**src/rtl/int_ctrl.sv**
```systemverilog
// int_ctrl -- prioritised interrupt controller with mask, global enable and
// a single-level (non-nesting) request/acknowledge/return handshake.
//
// Optional feature macro: INT_EDGE_DETECT_EN
//   defined   : a source is "active" on a 0->1 transition of hw_int (one
//               history flop per source).
//   undefined : a source is "active" whenever hw_int is high (level).
//
// Ports:
//   clk        sole clock, rising edge
//   reset      asynchronous active-low reset
//   hw_int     interrupt sources, index 0 is highest priority
//   we/addr/wdata  register write port (0=CTRL, 1=PEND, 2=CUR, 3=reserved)
//   rdata      combinational read data for addr
//   irq        registered interrupt request to the CPU
//   irq_code   index of the source requested / in service
//   irq_ack    CPU accepts the request (pulse)
//   eret       CPU returns from handler (pulse)
//   in_service high while a handler is active
module int_ctrl #(
  parameter int NINT = 6
) (
  input  logic            clk,
  input  logic            reset,
  input  logic [NINT-1:0] hw_int,
  input  logic            we,
  input  logic [1:0]      addr,
  input  logic [31:0]     wdata,
  output logic [31:0]     rdata,
  output logic            irq,
  output logic [2:0]      irq_code,
  input  logic            irq_ack,
  input  logic            eret,
  output logic            in_service
);

  typedef enum logic [1:0] {S_IDLE, S_REQ, S_SERVICE} state_t;

  state_t          r_state, w_state_nxt;
  logic [NINT-1:0] r_pend, r_mask;
  logic            r_gie;
  logic [2:0]      r_code, w_code_nxt, w_win;
  logic            r_irq, r_insvc;
  logic [NINT-1:0] w_act, w_elig, w_w1c, w_ack_clr;

`ifdef INT_EDGE_DETECT_EN
  logic [NINT-1:0] r_hist;

  always_ff @(posedge clk or negedge reset) begin
    if (!reset) r_hist <= '0;
    else        r_hist <= hw_int;
  end

  assign w_act = hw_int & ~r_hist;
`else
  assign w_act = hw_int;
`endif

  // Arbitration always looks at the registered MASK/GIE, so a CTRL write
  // only changes the decision from the following cycle on.
  assign w_elig = r_gie ? (r_pend & r_mask) : '0;

  // Lowest eligible index wins; scan from the top so index 0 lands last.
  always_comb begin
    w_win = '0;
    for (int i = NINT - 1; i >= 0; i--)
      if (w_elig[i]) w_win = 3'(i);
  end

  always_comb begin
    w_state_nxt = r_state;
    w_code_nxt  = r_code;
    w_ack_clr   = '0;
    unique case (r_state)
      S_IDLE: begin
        if (w_elig != '0) begin
          w_state_nxt = S_REQ;
          w_code_nxt  = w_win;
        end
      end
      S_REQ: begin
        // A withdrawn request takes precedence over a same-cycle ack.
        if (w_elig == '0) begin
          w_state_nxt = S_IDLE;
        end else if (irq_ack) begin
          w_state_nxt = S_SERVICE;
          for (int i = 0; i < NINT; i++)
            if (r_code == 3'(i)) w_ack_clr[i] = 1'b1;
        end else begin
          w_code_nxt = w_win;
        end
      end
      S_SERVICE: begin
        if (eret) w_state_nxt = S_IDLE;
      end
      default: w_state_nxt = S_IDLE;
    endcase
  end

  assign w_w1c = (we && addr == 2'd1) ? wdata[NINT-1:0] : '0;

  always_ff @(posedge clk or negedge reset) begin
    if (!reset) begin
      r_state <= S_IDLE;
      r_code  <= '0;
      r_pend  <= '0;
      r_mask  <= '0;
      r_gie   <= 1'b0;
      r_irq   <= 1'b0;
      r_insvc <= 1'b0;
    end else begin
      r_state <= w_state_nxt;
      r_code  <= w_code_nxt;
      r_irq   <= (w_state_nxt == S_REQ);
      r_insvc <= (w_state_nxt == S_SERVICE);
      // New activity wins over both software clear and ack clear.
      r_pend  <= (r_pend & ~w_w1c & ~w_ack_clr) | w_act;
      if (we && addr == 2'd0) begin
        r_mask <= wdata[NINT-1:0];
        r_gie  <= wdata[31];
      end
    end
  end

  assign irq        = r_irq;
  assign in_service = r_insvc;
  assign irq_code   = r_code;

  always_comb begin
    rdata = '0;
    case (addr)
      2'd0: begin
        rdata[NINT-1:0] = r_mask;
        rdata[31]       = r_gie;
      end
      2'd1: rdata[NINT-1:0] = r_pend;
      2'd2: begin
        rdata[2:0] = r_code;
        rdata[31]  = r_insvc;
      end
      default: rdata = '0;
    endcase
  end

endmodule

```
**config.mk**
```make
export PLATFORM = ihp-sg13g2
export DESIGN_NAME = int_ctrl
export DESIGN_NICKNAME = d
export VERILOG_FILES = /design/src/rtl/int_ctrl.sv
export SDC_FILE = /design/constraint.sdc
export NUM_CORES = 1
export LEC_CHECK = 0
export BUFFER_PORTS_ARGS = -buffer_cell sg13g2_buf_2
export CAP_MARGIN = 20
export CORE_MARGIN = 20
export CORE_UTILIZATION = 47
export DETAILED_ROUTE_END_ITERATION = 16
export HOLD_SLACK_MARGIN = 0.06
export PLACE_DENSITY = 0.87
export SETUP_SLACK_MARGIN = 0.05
export SLEW_MARGIN = 10
export SYNTH_ARGS = -nofsm -noshare
export SYNTH_HDL_FRONTEND = slang
export SYNTH_SLANG_ARGS = --single-unit
```
**constraint.sdc**
```tcl
create_clock -name clk -period 1.5 [get_ports clk]
set_input_delay 0.15 -clock clk [delete_from_list [all_inputs] [get_ports clk]]
set_output_delay 0.15 -clock clk [all_outputs]
set_load 0.01 [all_outputs]
```
* Word-level counts from Yosys, hierarchy flattened *
Cells that the tools add are included.

word-level totals
  input port bits = 45
  output and inout bits = 37
  logic and storage cells = 65
  flip-flop bits (word level) = 20

operators by class
  muxes and demuxes = 29
  bitwise gates (word level) = 6
  eq/ne operators = 14
  reduce and logical (&&, ||, !) cells = 9

operator list
  kind                count
  $mux 6              5
  $mux 3              9
  $and 6x6->6         3
  $not 6->6           2
  $pmux 3 s2          2
  $pmux 3 s3          1
  $mux 2              4
  $eq 2x1->1 const B  3
  $eq 2x2->1 const B  3
  $eq 3x2->1 const B  2
  $eq 3x3->1 const B  2
  $logic_not 6->1     1
  $mux 1              6
  $ne 2x2->1 const B  3
  $or 6x6->6          1
  $pmux 2 s3          1
  $reduce_bool 6->1   1
  $logic_not 2->1     2
  $reduce_and 4->1    1
  $eq 3x1->1 const B  1
  $logic_not 3->1     1
  $logic_and 1x1->1   2
  $pmux 1 s2          1
  $reduce_bool 2->1   1

* Depth between registers and ports, before layout *
Gate-level depths: netlist (run 1).

  depth in word-level cells = 11
  mapped depth = 5
  mapped depth without buffers = 4

* Worst setup path after synthesis (run 1) *
No wires, ideal clock.

  kind = reg2reg
  from = register r_pend[3]
  to = register r_code[0], in the netlist irq_code[0]
  required time = 1.378 ns
  path buffers = 1
  library setup time = 0.122 ns
  stages on the path, launching flop included = 6
  clock period less this slack = 0.811 ns
  data arrival time = 0.689 ns
  setup slack = 0.689 ns
  cells stage by stage = dfrbpq_1 a22oi_1 nand3_1 buf_4 nand2_2 mux2_1

between the ends
  word-level cells in the longest chain between the ends = 9
  elaborated cells on any way between the ends = 15
  classes of those cells = eq/ne (2); mux (9); bitwise (1); reduce/logical (3)

RTL lines
  item                    RTL line  text
  from (decl)             40        logic [NINT-1:0] r_pend, r_mask;
  from (signal assigned)  117       r_pend <= (r_pend & ~w_w1c & ~w_ack_clr) | w_act;
  $and 6x6->6 *           61        assign w_elig = r_gie ? (r_pend & r_mask) : '0;
  $mux 6 *                61
  $mux 3 (4 in a row)     67        if (w_elig[i]) w_win = 3'(i);
  $mux 3                  85        end else if (irq_ack) begin
  $mux 3                  83        if (w_elig == '0) begin
  $pmux 3 s2              74        unique case (r_state)
  to (signal assigned)    113       r_code <= w_code_nxt;
  to (decl)               42        logic [2:0] r_code, w_code_nxt, w_win;

Mark *: on every way between the ends. The rest lies on a longest branch, timed or not. The select of a mux whose other input is x is not followed.
A chain may end at the register's enable or synchronous reset.

* Final worst setup path (run 1) *
  from = register r_mask[1]
  to = register r_code[0], in the netlist irq_code[0]

between the ends
  word-level cells in the longest chain between the ends = 7
  elaborated cells on any way between the ends = 13
  classes of those cells = eq/ne (2); mux (7); bitwise (1); reduce/logical (3)

RTL lines
  item                    RTL line  text
  from (decl)             40
  from (signal assigned)  119       r_mask <= wdata[NINT-1:0];
  $and 6x6->6 *           61
  $mux 6 *                61
  $mux 3 (2 in a row)     67
  $mux 3                  85
  $mux 3                  83
  $pmux 3 s2              74

Marked as above.

==> flow_summary.toml, run 1 <==
[outcome]
run_status = "finished, final reports clean"

[detailed_routing]
wl_metal3_mm = 2.00
initialDrtViolationCount = 145
via_per_inst = 5.58
drt_wl_total_mm = 4.69
wl_per_cell_um = 26.5
ant_nets = 0
drc = 0
wl_metal2_mm = 2.54
num_vias = 987
drt-pass1-iter-count = 4
dr_wl_metal4_um = 144

[sta]
min_period_ns = 1.14
slew_headroom_pct = 81.1
slew_violations = 0
finClkSkew_ns = 0.00662
finalSetupViolCount = 0
fin_setup_tns_ns = 0
hold_violations = 0
drv_fanout = 0
hold_ws_ns = 0.110
grt_setup_unrepaired = "no"
finalCritPeriodShare_pct = 76.3
worst_pin_slew_ns = 0.474
fmax_ghz = 0.874

[place]
portBuffers = 31
place_congestion = 0.531
dp_hpwl_mm = 3.94

[die]
coreArea_mm2 = 0.00392
ioPinCount = 82
initial_core_util_pct = 51.3
fp.dieW_um = 105
tapCellCount = 0
row_count = 16
dieHeight_um = 105
die_area_mm2 = 0.0111

[critical_path]
critPathLaunch = "r_mask[1]"
cp.arrival_ns = 1.22
crit_path_end = "irq_code[0]"
worstReg2RegStart = "r_mask[1]"
r2r_end = "irq_code[0]"
reg2reg_slack_ns = 0.36
critPathCaptureType = "flop"
crit_type = "flop to flop"
crit_path_start_kind = "flop"
cp.required_ns = 1.57
path_max_fanout = 8
r2r_cells = 4

[yosys]
syn_area_per_cell_um2 = 14.3
yosysSeqAreaShare_pct = 43.9
synth_area_mm2 = 0.00201
synth.distinct_cells = 23
ys_ff_latch = 18
ys_warn_count = 1
synthCells = 141

[cells_and_area]
n_antenna_cell = 0
fin_nets = 222
fillers = 236
seq_area_um2 = 882
area_delta_synth_final_pct = 15.5
layout-drive-gt1-share_pct = 22.0
multiInputGateArea_um2 = 827

[global_route]
grt_pass1_wl_mm = 6.90
grt_max_degree = 9
grt-ovfl-total = 0
grt_pass1_vias = 1011
grt_usage_pct = 5.99
antenna_found_initial = 0

[worst_hold_path]
hold_path_class = "input pin to flop"

[power]
p_per_area_mw_per_mm2 = 536
clock_power_share_pct = 14.0
ir_drop_mv = 3.57
p_leak_uw = 0.107
combPwrFrac_pct = 21.9
p_sw_share_pct = 25.5
p_int_uw = 927
switching_power_uw = 317
p_seq_share_pct = 64.1

[cts]
clock_sinks = 18
cts_tree = "done"
cts_buffers = 5
post-cts-setup-buffer-count = 0
root_buffer = "buf_2"
cts.clk_slew.worst_paths_ns = 0.06
ctsLongestPathBuffers = 2
cts_resized = 0
htree_levels = 2
cts_hold_buffers = 0
clock_latency_ns = 0.19

[run]
maxCapViolations = 0
routing by layer:
metal,part of all wire (%),track usage (%)
Metal5,0,0
Metal4,3.1,0
Metal3,43,8.63
Metal2,54,16.4
cell usage in the layout (no fill, tap or decap), drive strengths merged, types with 2 or more instances in the layout:
cell type	instances
nand2	13
dfrbpq	18
buf	40
a21o	7
o21ai	4
mux2	7
nor2	4
nor2b	7
and2	2
inv	14
nand3	3
a21oi	15
a22oi	5
nand4	5
nand2b	5
tielo	25
cell type report:
class                   count  area share, %
inverters                  12           2.81
repair buffers             35           13.4
clock buffers               5           1.95
multi-input cells          80           35.6
flip-flops and latches     18           38.0
clock inverters             2          0.469
tie cells                  25           7.81
registers in the layout, summed over array words and instances (netlist names):
register and flops:
r_gie 1, r_pend 6, r_mask 6, in_service 1
irq_code 3, irq 1
worst min-delay path by stage:
stage,to,cells past startpoint,start,slack [ns]
2_1_floorplan,in_service,0,reset,0.25
3_3_place_gp,r_pend[0],2,hw_int[0],0.31
3_5_place_dp,r_gie,3,wdata[31],0.31
4_1_cts,r_gie,3,wdata[31],0.10
5_1_grt,r_gie,3,wdata[31],0.1
6_report,r_gie,3,wdata[31],0.11
metrics by stage:
step           instances  utilization, %  cell area, µm²  setup slack [ns]  total power [µW]
2_1_floorplan        165               -            2180             0.689               967
3_3_place_gp         170            57.8            2270             0.415              1060
3_5_place_dp         170            57.8            2270             0.381              1070
4_1_cts              177            59.3            2320             0.383              1240
5_1_grt              177            59.3            2320             0.267              1300
6_report             177            59.3            2320             0.356              1240
cell usage after synthesis:
master / n / area (µm²)
inv_1: 12 / 65.3
buf_2: 2 / 18.1
nand3_1: 3 / 27.2
o21ai_1: 4 / 36.3
a22oi_1: 5 / 54.2
nand2_2: 1 / 10.9
a21o_1: 7 / 88.9
nor2b_2: 1 / 12.7
mux2_1: 7 / 127
a221oi_1: 1 / 14.5
a21oi_1: 15 / 136
and4_1: 1 / 14.5
nor3_2: 1 / 16.3
nor2_1: 4 / 29.0
nand2_1: 12 / 87.1
nand2b_1: 5 / 45.4
nand4_1: 5 / 54.4
dfrbpq_1: 18 / 882
buf_4: 1 / 14.5
buf_1: 27 / 196
and2_1: 2 / 18.1
nor2b_1: 6 / 54.4
tielo: 1 / 7.26
power groups by stage:
stage                     Combinational [µW]  Sequential [µW]  Clock (µW)
final                                    272              797         175
after global routing                     302              806         197
after CTS                                270              796         179
after detailed placement                 268              805           0
after global placement                   256              800           0
after floorplan                          171              795           0
logic make-up (layout without fill, tap and decap cells):
family	Yosys count	after routing	share of synthesized area [%]
buf+inv	42	54	14.6
compound gates	32	32	16.4
flops	18	18	43.9
simple gates	41	41	18.4
mux	7	7	6.32
other cells	1	25	0.361
critical path, stage by stage (launching register included):
cell and delay (ns):
dfrbpq_1 0.22, a22oi_1 0.16, nand3_1 0.34, nand2_2 0.13
mux2_1 0.18
Power figures use the tool's default switching activity.
==> run 2: changes to the inputs <==
Settings changed: CORE_UTILIZATION 47 to 39, PLACE_DENSITY 0.87 to 0.76.
Clock period 1.5 ns to 1 ns, I/O delays scaled along.
==> run 2 against run 1 <==
Effect of this change:
- worst hold slack worse by 0.038 ns
- non-clock buffer count is 13 higher
- first-iteration DRC count is 26% higher
- largest power group unchanged
==> flow_summary.toml, run 2 (synthesis results as in run 1) <==
[worst_hold_path]
hp-start = "hw_int[0]"
hold_path_class = "input pin to flop"

[sta]
finalSetupViolCount = 0
slew_violations = 0
slew_headroom_pct = 89.9
hold_ws_ns = 0.0717
drv_fanout = 0
fmax_ghz = 1.09
grt_setup_unrepaired = "yes"
finalCritPeriodShare_pct = 91.7
worst_pin_slew_ns = 0.252
finClkSkew_ns = 0.00314
min_period_ns = 0.917
hold_violations = 0
fin_setup_tns_ns = 0

[die]
coreArea_mm2 = 0.00487
dieHeight_um = 112
die_area_mm2 = 0.0125
fp.dieW_um = 112
row_count = 18
ioPinCount = 82
tapCellCount = 0
initial_core_util_pct = 41.3

[cells_and_area]
design_area_mm2 = 0.00249
multiInputGateArea_um2 = 840
final_cell_mix = "34 x buf_2, 25 x tielo, 15 x a21oi_1"
layout-drive-gt1-share_pct = 28.4
fillers = 295
area_delta_synth_final_pct = 24.0
n_antenna_cell = 0
final_cells = 190
seq_area_um2 = 896
final_common_cell = "buf_2"
fin_nets = 235

[cts]
cts_hold_buffers = 0
ctsLongestPathBuffers = 2
clock_latency_ns = 0.18
cts_tree = "done"
cts.clk_slew.worst_paths_ns = 0.04
cts_buffers = 5
htree_levels = 2
root_buffer = "buf_4"
clock_sinks = 18

[critical_path]
path_max_fanout = 6
crit_type = "flop to flop"
crit_path_end = "irq_code[0]"
cp.required_ns = 1.07
cp_slowest_cell = "dfrbpq_1"
critPathTopFamily = "flip-flops"
worstReg2RegStart = "r_pend[5]"
max_stage_delay_ns = 0.20
cp.arrival_ns = 0.98
r2r_end = "irq_code[0]"
path_depth = 5
critPathCaptureType = "flop"
critPathLaunch = "r_pend[5]"
path_buf_inv = 1
reg2reg_slack_ns = 0.08
r2r_cells = 5
crit_path_start_kind = "flop"
crit_chain = "a22oi_1 > nand3_1 > buf_2 > nand2_2 > mux2_1"

[place]
portBuffers = 31
dp_hpwl_mm = 3.95
place_area_mm2 = 0.00234
place_congestion = 0.582
dp_cells = 179

[detailed_routing]
wl_per_cell_um = 25.5
initialDrtViolationCount = 182
via_per_inst = 5.48
drt_wl_total_mm = 4.85
num_vias = 1042
drt-pass1-iter-count = 4
drc = 0
ant_nets = 0

[run]
maxCapViolations = 0

[global_route]
grt_pass1_wl_mm = 7.06
antenna_found_initial = 0
grt_usage_pct = 5.40
grt_pass1_vias = 1078
grt-ovfl-total = 0
grt_max_degree = 9

[outcome]
run_status = "finished, final reports clean"

[power]
p_leak_uw = 0.159
p_per_area_mw_per_mm2 = 814
ir_drop_mv = 5.30
run 2: changes by cell type in the layout (fill, tap and decap cells not counted):
| cell | delta |
|---|---|
| buf_1 | +9 |
| dfrbpq_1 | -8 |
| dfrbpq_2 | +8 |
| buf_4 | +5 |
| buf_2 | -2 |
| buf_8 | +1 |
| nand2b_1 | -1 |
| nand2b_2 | +1 |
| nor2_1 | -1 |
| nor2_2 | +1 |
| nor2b_1 | -1 |
| nor2b_2 | +1 |
run 2: area by class of cell:
class,instances,area share [%]
flip-flops and latches,18,36.0
multi-input cells,80,33.7
repair buffers,48,17.1
tie cells,25,7.28
clock buffers,5,2.91
inverters,12,2.62
clock inverters,2,0.437
run 2: repair_timing:
action | 4_1_cts | 5_1_grt
endpoints found under the setup margin | 0 | 8
resized for setup | 0 | 14
setup buffers | 0 | 4
run 2: worst register-to-register path, stage by stage (launching register included):
cell	delay (ns)
dfrbpq_1	0.20
a22oi_1	0.12
nand3_1	0.12
buf_2	0.14
nand2_2	0.06
mux2_1	0.16
run 2: per-stage QoR:
stage	total power [µW]	utilization [%]	setup slack [ns]
2_1_floorplan	1450	-	0.189
3_3_place_gp	1610	48.0	0.0999
3_5_place_dp	1630	48.0	0.0880
4_1_cts	1980	49.7	0.0694
5_1_grt	2130	51.2	0.0278
6_report	2030	51.2	0.0830
run 2: worst min-delay path by stage:
stage                  to  slack (ns)  cells past startpoint
5_1_grt         r_pend[0]        0.07                      2
3_3_place_gp        r_gie        0.26                      3
4_1_cts         r_pend[0]        0.07                      2
2_1_floorplan  in_service        0.20                      0
3_5_place_dp    r_pend[0]        0.26                      2
6_report        r_pend[0]        0.07                      2
run 2: report_power, final:
group	internal, µW	total (µW)	switching (µW)
Clock	189	347	158
Sequential	1120	1210	89.1
Combinational	231	476	246
run 2: routing by layer:
layer	vias to the layer above	routed length, µm	GRT usage [%]
Metal1	532	-	-
Metal2	460	2360	13.2
Metal3	46	2210	8.96
Metal4	4	262	0
Metal5	-	25	0
==> run 3: changes to the inputs <==
Settings changed: CELL_PAD_IN_SITES_DETAIL_PLACEMENT set to 2, CELL_PAD_IN_SITES_GLOBAL_PLACEMENT set to 2, CORE_ASPECT_RATIO set to 1.5, CORE_UTILIZATION 39 to 22, PLACE_DENSITY 0.76 to not set, PLACE_DENSITY_LB_ADDON set to 0.1.
==> run 3 against run 2 <==
Effect of this change:
- non-clock buffer count grew 12
- wire length grew 23%
- core utilization shrank 22 points
- worst setup slack lost 0.080 ns
- sequential share of layout area shrank 1.6 points
- largest power group unchanged
- register-to-register slack lost 0.08 ns
- clock-buffer cell count is the same
- clock skew grew 0.0026 ns
- first-iteration DRC count shrank 85%
- final cell count grew 6.3%
==> flow_summary.toml, run 3 (synthesis results as in run 1) <==
[sta]
fin_setup_tns_ns = 0
hold_violations = 0
fmax_ghz = 1.00
grt_setup_unrepaired = "yes"
min_period_ns = 0.997
worst_pin_slew_ns = 0.185
slew_headroom_pct = 92.6
hold_ws_ns = 0.0644
setup_ws_ns = 0.00307
finalCritPeriodShare_pct = 99.7
slew_violations = 0
finalSetupViolCount = 0
finClkSkew_ns = 0.00571
drv_fanout = 0

[global_route]
grt-ovfl-total = 0
grt_max_degree = 9
grt_usage_pct = 4.58
grt_pass1_wl_mm = 8.78
antenna_found_initial = 0
grt_pass1_vias = 1184

[critical_path]
path_max_fanout = 8
critPathCaptureType = "flop"
crit_type = "flop to flop"
crit_path_start_kind = "flop"
critPathLaunch = "r_mask[3]"
reg2reg_slack_ns = 0.003
crit_path_end = "irq_code[0]"
r2r_cells = 5
worstReg2RegStart = "r_mask[3]"
r2r_end = "irq_code[0]"
cp.arrival_ns = 1.07
cp.required_ns = 1.08

[cts]
root_buffer = "buf_4"
clock_latency_ns = 0.19
cts_buffers = 5
cts.clk_slew.worst_paths_ns = 0.04
clock_sinks = 18
cts_hold_buffers = 0
htree_levels = 2
ctsLongestPathBuffers = 2
cts_tree = "done"

[power]
p_leak_uw = 0.388
p_per_area_mw_per_mm2 = 817
ir_drop_mv = 5.94

[die]
tapCellCount = 0
ioPinCount = 82
dieHeight_um = 157
die_area_mm2 = 0.0185
fp.dieW_um = 118
coreArea_mm2 = 0.00882
row_count = 30
initial_core_util_pct = 22.8

[cells_and_area]
seq_area_um2 = 885
final_common_cell = "buf_2"
area_delta_synth_final_pct = 28.2
final_cell_mix = "36 x buf_2, 25 x tielo, 22 x buf_1"
final_cells = 202
design_area_mm2 = 0.00258
n_antenna_cell = 0
fillers = 672
layout-drive-gt1-share_pct = 25.2
fin_nets = 247
multiInputGateArea_um2 = 838

[detailed_routing]
drt_wl_total_mm = 5.98
num_vias = 1031
drc = 0
drt-pass1-iter-count = 4
via_per_inst = 5.10
wl_per_cell_um = 29.6
initialDrtViolationCount = 27
ant_nets = 0

[outcome]
run_status = "finished, final reports clean"

[run]
maxCapViolations = 0

[place]
place_congestion = 0.517
place_ws_ns = 0.0641
dp_hpwl_mm = 4.98
place_area_mm2 = 0.00244
dp_cells = 191
portBuffers = 31

[worst_hold_path]
hold_path_class = "input pin to flop"
hp-start = "hw_int[3]"
-- run 3: cell types whose count changed in the layout (fill, tap and decap cells not counted), sizes merged --
cell	change
buf	+12
-- run 3: where the power goes --
group	total [µW]	switching (µW)	internal, µW
clock	375	185	190
sequential	1170	67.3	1110
combinational	557	307	250
-- run 3: final cells by class --
cell class                 instances  share of cell area, %
clock buffer                       5                   2.81
clock inverter                     2                  0.422
inverter                          12                   2.53
multi-input combinational         80                   32.5
sequential                        18                   34.3
tie                               25                   7.04
timing repair buffer              60                   20.3
-- run 3: worst min-delay path by stage --
| stage | depth (start not counted) | to | slack [ns] |
|---|---|---|---|
| finish | 2 | r_pend[3] | 0.06 |
| global route | 2 | r_pend[5] | 0.06 |
| CTS | 2 | r_pend[3] | 0.06 |
| detailed placement | 2 | r_pend[3] | 0.27 |
| global placement | 2 | r_pend[0] | 0.26 |
| floorplan | 0 | in_service | 0.20 |
-- run 3: per-layer routing --
layer / global-route usage, % / up-vias / routed length [µm]
Metal4: 0 / 0 / 13
Metal1: - / 567 / -
Metal2: 13.0 / 459 / 3680
Metal5: 0 / - / 0
Metal3: 6.28 / 5 / 2290
-- run 3: critical path, stage by stage (launching register included) --
cell and delay (ns):
dfrbpq_2 0.19, a22oi_1 0.16, nand3_1 0.19, buf_8 0.13, nand2_2 0.05, mux2_1 0.16
-- run 3: through the flow --
| stage | total power [µW] | utilization (%) |
|---|---|---|
| final | 2110 | 29.2 |
| after global placement | 1700 | 27.7 |
| after floorplan | 1450 | - |
| after detailed placement | 1710 | 27.7 |
| after global routing | 2220 | 29.2 |
| after CTS | 2080 | 28.7 |
-- run 3: what timing repair did --
item                       CTS  global route
resized for setup            0             9
setup endpoints to repair    1             9
setup buffers                0             4
pin swaps                    2            10
